<file path="config.mk">
export PLATFORM = asap7
export DESIGN_NAME = dline_seq_ctrl
export DESIGN_NICKNAME = d
export VERILOG_FILES = /design/src/rtl/dline_seq_ctrl.sv
export SDC_FILE = /design/constraint.sdc
export NUM_CORES = 1
export LEC_CHECK = 0
export ABC_AREA = 1
export BUFFER_PORTS_ARGS = -buffer_cell BUFx2_ASAP7_75t_R
export CAP_MARGIN = 20
export CORE_MARGIN = 1
export CORE_UTILIZATION = 60
export CORNER = BC
export DETAILED_ROUTE_END_ITERATION = 10
export HOLD_SLACK_MARGIN = 12.0
export PLACE_DENSITY = 0.8
export SLEW_MARGIN = 15
export SYNTH_ARGS = -nofsm -noshare
export SYNTH_HDL_FRONTEND = slang
export SYNTH_SLANG_ARGS = --single-unit
</file>
<file path="constraint.sdc">
# times in ps, capacitances in fF
create_clock -name clk -period 1780 [get_ports clk]
set_input_delay 356 -clock clk [delete_from_list [all_inputs] [get_ports clk]]
set_output_delay 356 -clock clk [all_outputs]
set_load 5 [all_outputs]
</file>
<file path="src/rtl/dline_seq_ctrl.sv">
// dline_seq_ctrl: sequencer and round-robin 2-way arbiter for a shift-register delay line.
// Latency: a byte accepted on req0/req1 reaches the line output after DEPTH shifts; out_valid is registered.
// Backpressure: reqN_ready drops for the losing requester, during a flush request and while draining.
//
// Ports:
//   clk, rst                     clock (rising edge), asynchronous active-high reset
//   req0_valid/data/ready        requester 0 valid/ready handshake
//   req1_valid/data/ready        requester 1 valid/ready handshake
//   flush                        pulse: drain the line with zero bytes (ignored when idle)
//   sr_shift_en, sr_data_in      drive the external shift-register line
//   sr_data_out                  last stage of the line
//   out_valid, out_data, out_src real byte present at the line output, its value and source
//   occupancy                    number of real bytes inside the line
//   busy                         controller is not idle
//
// Optional feature: define DLSEQ_AUTOFLUSH_EN to start a drain automatically after
// TIMEOUT consecutive idle cycles in ACTIVE. Without it only the flush port drains.

module dline_seq_ctrl #(
    parameter int DEPTH   = 100,
    parameter int W       = 8,
    parameter int TIMEOUT = 64
) (
    input  logic                       clk,
    input  logic                       rst,
    input  logic                       req0_valid,
    input  logic [W-1:0]               req0_data,
    output logic                       req0_ready,
    input  logic                       req1_valid,
    input  logic [W-1:0]               req1_data,
    output logic                       req1_ready,
    input  logic                       flush,
    output logic                       sr_shift_en,
    output logic [W-1:0]               sr_data_in,
    input  logic [W-1:0]               sr_data_out,
    output logic                       out_valid,
    output logic [W-1:0]               out_data,
    output logic                       out_src,
    output logic [$clog2(DEPTH+1)-1:0] occupancy,
    output logic                       busy
);

    localparam int OCC_W = $clog2(DEPTH+1);

    if (DEPTH < 2 || TIMEOUT < 1) begin : g_param_check
        $error("dline_seq_ctrl: DEPTH must be >= 2 and TIMEOUT >= 1");
    end

    typedef enum logic [1:0] {
        S_IDLE   = 2'd0,
        S_ACTIVE = 2'd1,
        S_FLUSH  = 2'd2
    } state_t;

    state_t             state;
    state_t             state_next;

    // Per-stage mirror of the line: which stages hold a real byte, and who sent it.
    logic [DEPTH-1:0]   tag_vld;
    logic [DEPTH-1:0]   tag_src;
    logic               last_grant;
    logic [OCC_W-1:0]   occ;
    logic [OCC_W-1:0]   occ_next;
    logic               out_valid_q;

    logic               grant0;
    logic               grant1;
    logic               fire0;
    logic               fire1;
    logic               fire;
    logic               shift;
    logic               auto_flush;

    // Ready is a function of valids, flush and state only, never of request data.
    always_comb begin
        grant0     = req0_valid & (~req1_valid | last_grant);
        grant1     = req1_valid & (~req0_valid | ~last_grant);
        req0_ready = grant0 & ~flush & (state != S_FLUSH);
        req1_ready = grant1 & ~flush & (state != S_FLUSH);
        fire0      = req0_valid & req0_ready;
        fire1      = req1_valid & req1_ready;
        fire       = fire0 | fire1;
    end

`ifdef DLSEQ_AUTOFLUSH_EN
    localparam int IDLE_W = $clog2(TIMEOUT+1);
    logic [IDLE_W-1:0] idle_cnt;

    // Fires on the TIMEOUT-th consecutive no-transfer cycle in ACTIVE. Using the
    // transfer result (not the flush-gated ready) keeps this free of a comb loop;
    // since no byte moves in that cycle, it behaves exactly like a flush pulse.
    assign auto_flush = (state == S_ACTIVE) && !fire && (idle_cnt == IDLE_W'(TIMEOUT-1));

    always_ff @(posedge clk or posedge rst) begin
        if (rst) begin
            idle_cnt <= '0;
        end else if (state != S_ACTIVE || fire || state_next != state) begin
            idle_cnt <= '0;
        end else begin
            idle_cnt <= idle_cnt + 1'b1;
        end
    end
`else
    assign auto_flush = 1'b0;
`endif

    // Next state and line drive.
    always_comb begin
        state_next  = state;
        shift       = fire | (state == S_FLUSH);
        sr_shift_en = shift;
        sr_data_in  = '0;
        if (fire1) begin
            sr_data_in = req1_data;
        end else if (fire0) begin
            sr_data_in = req0_data;
        end

        // The last stage leaves the line on every shift; a new real byte enters only on a transfer.
        occ_next = occ;
        if (shift) begin
            occ_next = occ + OCC_W'(fire) - OCC_W'(tag_vld[DEPTH-1]);
        end

        case (state)
            S_IDLE: begin
                if (fire) begin
                    state_next = S_ACTIVE;
                end
            end
            S_ACTIVE: begin
                if (flush || auto_flush) begin
                    state_next = S_FLUSH;
                end else if (occ_next == '0) begin
                    state_next = S_IDLE;
                end
            end
            S_FLUSH: begin
                if (occ_next == '0) begin
                    state_next = S_IDLE;
                end
            end
            default: begin
                state_next = S_IDLE;
            end
        endcase
    end

    always_ff @(posedge clk or posedge rst) begin
        if (rst) begin
            state <= S_IDLE;
        end else begin
            state <= state_next;
        end
    end

    always_ff @(posedge clk or posedge rst) begin
        if (rst) begin
            tag_vld     <= '0;
            tag_src     <= '0;
            last_grant  <= 1'b1;
            occ         <= '0;
            out_valid_q <= 1'b0;
        end else begin
            occ <= occ_next;
            if (shift) begin
                tag_vld <= {tag_vld[DEPTH-2:0], fire};
                tag_src <= {tag_src[DEPTH-2:0], fire1};
            end
            if (fire) begin
                last_grant <= fire1;
            end
            // Stage DEPTH-2 becomes the last stage on this shift, so this flags a real
            // byte on sr_data_out for exactly the cycle after the shift.
            out_valid_q <= shift & tag_vld[DEPTH-2];
        end
    end

    assign out_valid = out_valid_q;
    assign out_data  = sr_data_out;
    assign out_src   = tag_src[DEPTH-1];
    assign occupancy = occ;
    assign busy      = (state != S_IDLE);

endmodule

</file>
==> impl_metrics.tcl, run 1 <==
set metrics [dict create \
    numCtsBuffers 24 \
    insertion_delay_ps 70 \
    busiest_layer "M2" \
    final_area_sq_um 154 \
    cts_buffer_depth 3 \
    start_util_pct 61.4 \
    cts_root_buffer "BUFx4" \
    ys_ff_latch 211 \
    grtUsagem4_pct 2.23 \
    wl_per_cell_um 1.74 \
    place.gp.congestion 0.552 \
    cts_setup_buffers 0 \
    critPathMaxStageDelay_ps 84 \
    maxSlewViolCount 50 \
    rsz0062_at_grt "no" \
    p_leak_uw 0.0613 \
    grt_overflow 0 \
    seqCellArea_sq_um 80.0 \
    use_m2_pct 20.5 \
    worstHoldStart "tag_src[8]$_DFFE_PP0P_" \
    multiInputGateArea_sq_um 50.8 \
    cts.repair.resized 0 \
    place_area_sq_um 149 \
    cp_max_fo 56 \
    rr_startpoint "state[1]$_DFFE_PP0P_" \
    synth_area_sq_um 138 \
    required_ps 1424 \
    period_share_pct 55.9 \
    seq_area_frac_synth_pct 58.0 \
    use_m3_pct 16.0 \
    area_growth_pct 11.9 \
    synth.distinct_cells 28 \
    cp_cell_sequence "BUFx2 > INVx1 > NOR2x1 > NAND2x1 > AND3x1 > INVx3 > BUFx2" \
    drt-total-wl_um 1970 \
    critPathArrivalTime_ps 640 \
    grt_max_degree 164 \
    die_h_um 17.2 \
    crit_type "in2out" \
    path_clk_slew_ps 11 \
    diodes 0 \
    fillers 1103 \
    syn_area_per_cell_sq_um 0.172 \
    p_per_area_nw_per_um2 4930 \
    fin_setup_tns_ps 0 \
    setup_violations 0 \
    rows 55 \
    finalHoldViolations 0 \
    num-nets-final 1040 \
    grt_pass1_wl_um 3440 \
    outcome "finished with violations" \
    cp_top_family "buffers and inverters" \
    grt_use_total_pct 8.14 \
    hold_path_class "reg2reg" \
    ir_drop_mv 1.80 \
    ant_nets 0 \
    cts_tree "built" \
    drcViolationCount 0 \
    max_cap_viol_count 0 \
    numPortBuffers 41 \
    syn-instance-count 802 \
    worst_slew_pin_slew_ps 363 \
    slew_headroom_pct -13.4 \
    startpoint "req1_valid" \
    cp.buffers_inverters 4 \
    power_uw 761 \
    placed_cells 1094 \
    cpMostUsedCell "BUFx2" \
    dpl.hpwl_um 1160 \
    final.setup_skew_ps 4.70 \
    die_x_um 17.2 \
    first_pass_iters 4 \
    max_freq_mhz 1000 \
    htree_levels 1 \
    yosysWarnings 1 \
    violations "slew limit" \
    yosysTopAreaCell "DFFASRHQNx1" \
    via_per_inst 7.26 \
    io_pins 58 \
    startpoint_type "input pin" \
    final_cells 1131 \
    num_vias 8207 \
    fin_util_pct 68.7 \
    grt_pass1_vias 7582 \
    min_period_ps 996 \
    core-area_sq_um 225 \
    holdBufCountCts 0 \
    synth_area_leaders "DFFASRHQNx1, OAI21x1, AO21x1" \
    drive_gt1_share_pct 10.9 \
    fp.dieArea_sq_um 294 \
    cp-end-kind "primary output" \
    clock-sinks 211 \
    netlist.area_leader.share_pct 58.0 \
    cp_slowest_cell "INVx3" \
    drt-initial-drc-count 411 \
]
cells by family after synthesis:
group                    after synthesis  synth area share (%)
AO/OA/AOI/OAI                        424                  31.6
XOR/XNOR                              10                  1.17
adder cells (fa/ha/maj)                1                 0.148
buffers and inverters                102                  5.13
flip-flops                           211                  58.0
other                                  1                0.0317
AND/OR/NAND/NOR                       53                  3.90
cells in the mapped netlist (all sizes together):
cell       count
AND2           5
AND3           1
AO21         202
AO32           8
AOI21          7
BUF           76
DFFASRHQN    211
FA             1
INV           26
NAND2         17
NAND3          3
NOR2          22
NOR3           4
OA21           2
OAI21        205
OR3            1
TIEHI          1
XNOR2          2
XOR2           8
metal layers:
| layer | up-vias | wire length (um) |
|---|---|---|
| M7 | - | 0 |
| M4 | 56 | 183 |
| M1 | 2963 | - |
| M5 | 4 | 37 |
| M2 | 4753 | 754 |
| M6 | 0 | 0 |
| M3 | 431 | 993 |
worst paths after layout:
check / endpoint / cells after the start / slack, ps
worst min register to register: tag_src[8]$_DFFE_PP0P_ / 1 / 38
worst min-delay path: tag_src[8]$_DFFE_PP0P_ / 1 / 38
min in group asynchronous: tag_src[47]$_DFFE_PP0P_ / 2 / 303
worst max-delay path: sr_shift_en / 7 / 784
worst max register to register: tag_src[96]$_DFFE_PP0P_ / 7 / 1314
max in group asynchronous: last_grant$_DFFE_PP1P_ / 3 / 1250
state kept, by name, indices dropped and copies added (netlist names):
| name | flops |
|---|---|
| tag_vld | 100 |
| state | 2 |
| out_valid | 1 |
| tag_src | 100 |
| occupancy | 7 |
| last_grant | 1 |
power breakdown:
part	total, uW	switching, uW	internal [uW]
clock	141	58.8	82.0
sequential	347	70.4	277
combinational	273	171	103
area by class of cell:
| cell class | instances | share of cell area [%] |
|---|---|---|
| Sequential cell | 211 | 51.8 |
| Multi-Input combinational cell | 488 | 32.9 |
| Tie cell | 211 | 5.98 |
| Clock buffer | 37 | 3.76 |
| Timing Repair Buffer | 48 | 2.64 |
| Tap cell | 110 | 2.08 |
| Inverter | 26 | 0.822 |
worst register-to-register path: stages (launching register included):
cell and delay [ps]:
DFFASRHQNx1 47, INVx2 11, AND2x4 21, INVx3 28
AND3x1 86, INVx3 85, BUFx6f 90, OAI21x1 79
layout by cell type (no fill, tap or decap), types with 4 or more instances in the layout:
master       instances
BUFx8               28
BUFx2               46
BUFx6f               4
NOR3x1               4
TIEHIx1            211
AO21x1             201
OAI21x1            205
AOI21x1              7
NOR2x1              21
AND2x2               4
DFFASRHQNx1        211
INVx1               20
AO32x1               8
XOR2x2               8
NAND2x1             15
stage by stage:
stage	setup slack (ps)	hold slack [ps]
after floorplan	878	36.8
after global placement	793	37.7
after detailed placement	792	38.0
after CTS	791	38.2
after global routing	778	38.8
final	784	38.0
No activity file was read; power rests on OpenSTA's default activity.
==> inputs of run 2 (changes only) <==
- clock period: 1780 -> 930 ps (I/O delays scaled with it)
==> run 2 against run 1 <==
Net effect: the run now ends clean; sequential power grew 92%; total power grew 96%; hold slack lost 0.10 ps; design area grew 0.86%; combinational power grew 96%; global-route usage grew 0.27 points; largest cell class unchanged; largest power group unchanged.
==> impl_metrics.tcl, run 2 (synthesis gave the netlist of run 1 again) <==
set metrics [dict create \
    fin_setup_tns_ps 0 \
    htree_levels 1 \
    p_switching_uw 585 \
    ir_drop_mv 2.92 \
    p_per_area_nw_per_um2 9590 \
    max_cap_viol_count 0 \
    p_sw_share_pct 39.2 \
    worst_slew_pin_slew_ps 259 \
    place.gp.congestion 0.550 \
    outcome "complete, no violations" \
    max_freq_mhz 1520 \
    required_ps 744 \
    rsz0062_at_grt "no" \
    insertion_delay_ps 70 \
    worstHoldStart "tag_vld[13]$_DFFE_PP0P_" \
    comb_power_share_pct 35.9 \
    layout_common_cells "DFFASRHQNx1, TIEHIx1, OAI21x1, AO21x1, BUFx2" \
    cts_buffer_depth 3 \
    final.setup_skew_ps 4.56 \
    period_share_pct 70.6 \
    diodes 0 \
    clkPwrFrac_pct 19.5 \
    ant_nets 0 \
    cts_root_buffer "BUFx4" \
    grt_use_total_pct 8.41 \
    maxSlewViolCount 0 \
    whs_endpoint "tag_vld[13]$_DFFE_PP0P_" \
    rr_startpoint "state[1]$_DFFE_PP0P_" \
    holdPathStages 1 \
    grt_max_degree 142 \
    numCtsBuffers 24 \
    slew_headroom_pct 18.9 \
    cts.repair.resized 0 \
    cp_max_fo 54 \
    r2r_setup_slack_ps 512 \
    core-area_sq_um 225 \
    rows 55 \
    drt-initial-drc-count 341 \
    grt_pass1_vias 7632 \
    dpl.hpwl_um 1220 \
    finalHoldViolations 0 \
    setup_violations 0 \
    io_pins 58 \
    die_x_um 17.2 \
    fp.dieArea_sq_um 294 \
    cp-end-kind "primary output" \
    holdBufCountCts 0 \
    drcViolationCount 0 \
    drive_gt1_share_pct 11.7 \
    r2r_cells 7 \
    num_vias 8314 \
    drt-total-wl_um 2050 \
    grt_pass1_wl_um 3520 \
    numPortBuffers 41 \
    cts_tree "built" \
    seqPwrFrac_pct 44.6 \
    clock-sinks 211 \
    num-nets-final 1044 \
    start_util_pct 61.4 \
    path_clk_slew_ps 11 \
    cts_setup_buffers 0 \
    p_int_uw 908 \
    min_period_ps 656 \
    wl_per_cell_um 1.80 \
    p_leak_uw 0.0630 \
    power_uw 1490 \
    grt_overflow 0 \
    hold_path_class "reg2reg" \
    startpoint_type "input pin" \
    area_growth_pct 12.9 \
    crit_type "in2out" \
    via_per_inst 7.29 \
    first_pass_iters 4 \
    r2r-end "tag_src[94]$_DFFE_PP0P_" \
    critPathArrivalTime_ps 470 \
    die_h_um 17.2 \
]
[run 2: cell count changes in the layout (fill, tap and decap cells not counted)]
| cell | before | now |
|---|---|---|
| INVx3 | 3 | 4 |
| BUFx8 | 28 | 33 |
| BUFx6f | 4 | 2 |
| BUFx16f | 1 | 2 |
| BUFx3 | 2 | 6 |
[run 2: how the worst max path moves through the flow]
stage	start	cells after the start	endpoint	slack, ps
after global routing	req1_valid	7	sr_shift_en	270
after CTS	req1_valid	7	sr_shift_en	282
after global placement	req1_valid	7	sr_shift_en	288
final	req1_valid	7	sr_shift_en	274
after detailed placement	req1_valid	7	sr_shift_en	283
after floorplan	rst	1	last_grant$_DFFE_PP1P_	198
[run 2: layout make-up]
| class | instances | area, sq um |
|---|---|---|
| Tie cell | 211 | 9.23 |
| Sequential cell | 211 | 80.0 |
| Fill cell | 1119 | 68.9 |
| Clock inverter | 1 | 0.0729 |
| Timing Repair Buffer | 52 | 4.68 |
| Multi-Input combinational cell | 488 | 50.8 |
| Tap cell | 110 | 3.21 |
| Inverter | 26 | 1.27 |
| Clock buffer | 41 | 6.44 |
[run 2: power groups by stage]
| stage | combinational [uW] | clock (uW) | sequential (uW) |
|---|---|---|---|
| after floorplan | 509 | 0 | 658 |
| after global placement | 518 | 0 | 670 |
| after detailed placement | 533 | 0 | 673 |
| after CTS | 534 | 295 | 666 |
| after global routing | 561 | 305 | 676 |
| final | 535 | 292 | 666 |
[run 2: per-layer routing]
| metal | vias up | GRT usage [%] | routed length, um |
|---|---|---|---|
| M7 | - | 0 | 0 |
| M2 | 4867 | 20.5 | 774 |
| M5 | 4 | 1.68 | 53 |
| M4 | 62 | 2.06 | 159 |
| M6 | 0 | 0.0422 | 0 |
| M3 | 406 | 17.2 | 1060 |
| M1 | 2975 | - | - |
[run 2: critical path: stages]
cell     delay, ps
BUFx2           16
INVx1            9
NOR2x1           8
NAND2x1         15
AND3x1          82
INVx3           87
BUFx2           45
[run 2: stage by stage]
step / cells / setup WS [ps] / util, % / instance area [sq um] / hold slack (ps)
floorplan: 1012 / 198 / - / 147 / 36.8
global placement: 1094 / 288 / 66.0 / 148 / 37.7
detailed placement: 1096 / 283 / 66.2 / 149 / 38.0
CTS: 1138 / 282 / 69.1 / 155 / 38.3
global route: 1140 / 270 / 69.3 / 156 / 38.7
finish: 1140 / 274 / 69.3 / 156 / 37.9
==> inputs of run 3 (changes only) <==
- ABC_AREA: 1 -> 0
- PLACE_DENSITY: 0.8 -> 0.81
- clock period: 930 -> 655 ps (I/O delays scaled with it)
==> run 3 against run 2 <==
Net effect: setup slack got worse by 8.3 ps; sequential share of layout area rose by 0.59 points; cell count fell by 2.0%; clock power rose by 60%; clock-buffer cell count rose by 3; first-iteration DRC count fell by 21%; critical path depth fell by 1; total power rose by 2.6%; via count fell by 11%; non-clock buffer count fell by 5; sequential cell count did not move; largest cell class unchanged.
==> impl_metrics.tcl, run 3 <==
set metrics [dict create \
    finalHoldViolations 0 \
    fp.dieArea_sq_um 288 \
    grt_overflow 0 \
    drive_gt1_share_pct 31.4 \
    fin_util_pct 69.5 \
    synth_area_leaders "DFFASRHQNx1, AOI21x1, AND2x2" \
    start_util_pct 60.8 \
    numPortBuffers 41 \
    dpl.hpwl_um 1160 \
    setup_violations 0 \
    synth_area_sq_um 135 \
    period_share_pct 59.5 \
    place.gp.congestion 0.532 \
    via_per_inst 6.64 \
    cts_tree "built" \
    final.setup_skew_ps 4.15 \
    path_clk_slew_ps 13 \
    rows 55 \
    fin_setup_tns_ps 0 \
    drcViolationCount 0 \
    drt-total-wl_um 1850 \
    layout_common_cells "DFFASRHQNx1, TIEHIx1, AND2x2, AOI21x1, BUFx2" \
    syn-instance-count 764 \
    grt_max_degree 149 \
    clock-sinks 211 \
    grt_pass1_wl_um 3240 \
    max_cap_viol_count 0 \
    cts_setup_buffers 0 \
    yosysWarnings 1 \
    ys.flop_type "DFFASRHQNx1" \
    cts_buffer_depth 3 \
    worst_slew_pin_slew_ps 233 \
    synth.distinct_cells 30 \
    cp_max_fo 10 \
    synth_most_common_cell "DFFASRHQNx1" \
    rsz0062_at_grt "no" \
    min_period_ps 389 \
    synth_common_cells "DFFASRHQNx1, AND2x2, AOI21x1" \
    area_growth_pct 14.4 \
    netlist.area_leader.share_pct 59.4 \
    ant_nets 0 \
    p_per_area_nw_per_um2 9950 \
    core-area_sq_um 221 \
    yosysTopAreaCell "DFFASRHQNx1" \
    wl_per_cell_um 1.66 \
    ys_ff_latch 211 \
    num_vias 7417 \
    grt_pass1_vias 7123 \
    p_leak_uw 0.0849 \
    die_h_um 17.0 \
    grt_use_total_pct 8.14 \
    max_freq_mhz 2570 \
    hold_path_class "reg2reg" \
    cts_root_buffer "BUFx4" \
    syn_area_per_cell_sq_um 0.176 \
    diodes 0 \
    htree_levels 1 \
    synth-async-reset-ratio_pct 100 \
    io_pins 58 \
    die_x_um 17.0 \
    numCtsBuffers 24 \
    outcome "complete, no violations" \
    cts.repair.resized 0 \
    seq_area_frac_synth_pct 59.4 \
    maxSlewViolCount 0 \
    startpoint_type "flip-flop" \
    cp-end-kind "primary output" \
    drt-initial-drc-count 270 \
    insertion_delay_ps 70 \
    fillers 1111 \
    first_pass_iters 4 \
    pre_cts_slack_ps 218 \
    slew_headroom_pct 27.3 \
    holdBufCountCts 0 \
    critPathArrivalTime_ps 258 \
    required_ps 524 \
    ir_drop_mv 4.05 \
    crit_type "reg2out" \
    fin_ws_ps 266 \
    num-nets-final 1019 \
]
==> run 3: cell count changes in the layout (fill, tap and decap cells not counted), moves of 9 or more <==
cell / before / now
AO21x1: 201 / 2
NAND2x1: 15 / 5
NOR2x1: 21 / 5
AOI21x1: 7 / 197
AND2x2: 4 / 203
OAI21x1: 205 / 6
AO22x1: 0 / 9
==> run 3: path summary, 6_finish.rpt <==
kind	start	end	slack, ps	cells past startpoint
max	state[1]$_DFFE_PP0P_	sr_data_in[3]	266	6
min	tag_vld[44]$_DFFE_PP0P_	tag_vld[45]$_DFFE_PP0P_	35	1
max reg2reg	state[1]$_DFFE_PP0P_	state[1]$_DFFE_PP0P_	295	8
min reg2reg	tag_vld[44]$_DFFE_PP0P_	tag_vld[45]$_DFFE_PP0P_	35	1
max in group asynchronous	rst	tag_src[23]$_DFFE_PP0P_	447	3
min in group asynchronous	rst	tag_src[99]$_DFFE_PP0P_	78	2
==> run 3: logic make-up after synthesis <==
group / count (synthesis) / synth area share [%]
buffers and inverters: 80 / 4.01
adders and majority gates: 1 / 0.152
and+or+nand+nor: 235 / 15.6
xor gates and xnor gates: 6 / 0.726
other: 1 / 0.0325
AOI/OAI and AO/OA: 230 / 20.0
DFF: 211 / 59.4
==> run 3: critical path, stage by stage (launching register included) <==
cell	delay [ps]
DFFASRHQNx1	54
INVx1	22
AND2x2	22
NOR2x1	9
OA211x2	37
AO22x1	23
BUFx2	20
==> run 3: report_power, final <==
group          internal (uW)  switching [uW]
Clock                    297             169
Sequential               572            76.3
Combinational            144             272
==> run 3: final cells by class <==
cell class / count / area (sq um) / area share [%]
Sequential cell: 211 / 80.0 / 52.0
Multi-Input combinational cell: 472 / 49.1 / 31.9
Clock buffer: 44 / 7.52 / 4.89
Tap cell: 110 / 3.21 / 2.08
Inverter: 22 / 1.05 / 0.682
Timing Repair Buffer: 47 / 3.75 / 2.44
Tie cell: 211 / 9.23 / 6.00
==> run 3: stage by stage <==
step	total power, uW	instance area, sq um	cells	hold WS, ps
floorplan	1060	144	974	37.5
global placement	1070	146	1073	37.9
detailed placement	1080	146	1073	38.3
CTS	1540	154	1117	35.7
global route	1580	154	1117	36.4
finish	1530	154	1117	34.7
==> run 3: metal layers <==
| layer | routed length (um) | track usage (%) |
|---|---|---|
| M2 | 690 | 19.6 |
| M3 | 936 | 16.4 |
| M4 | 175 | 2.57 |
| M5 | 46 | 1.60 |
| M6 | 0 | 0.0220 |
| M7 | 0 | 0 |
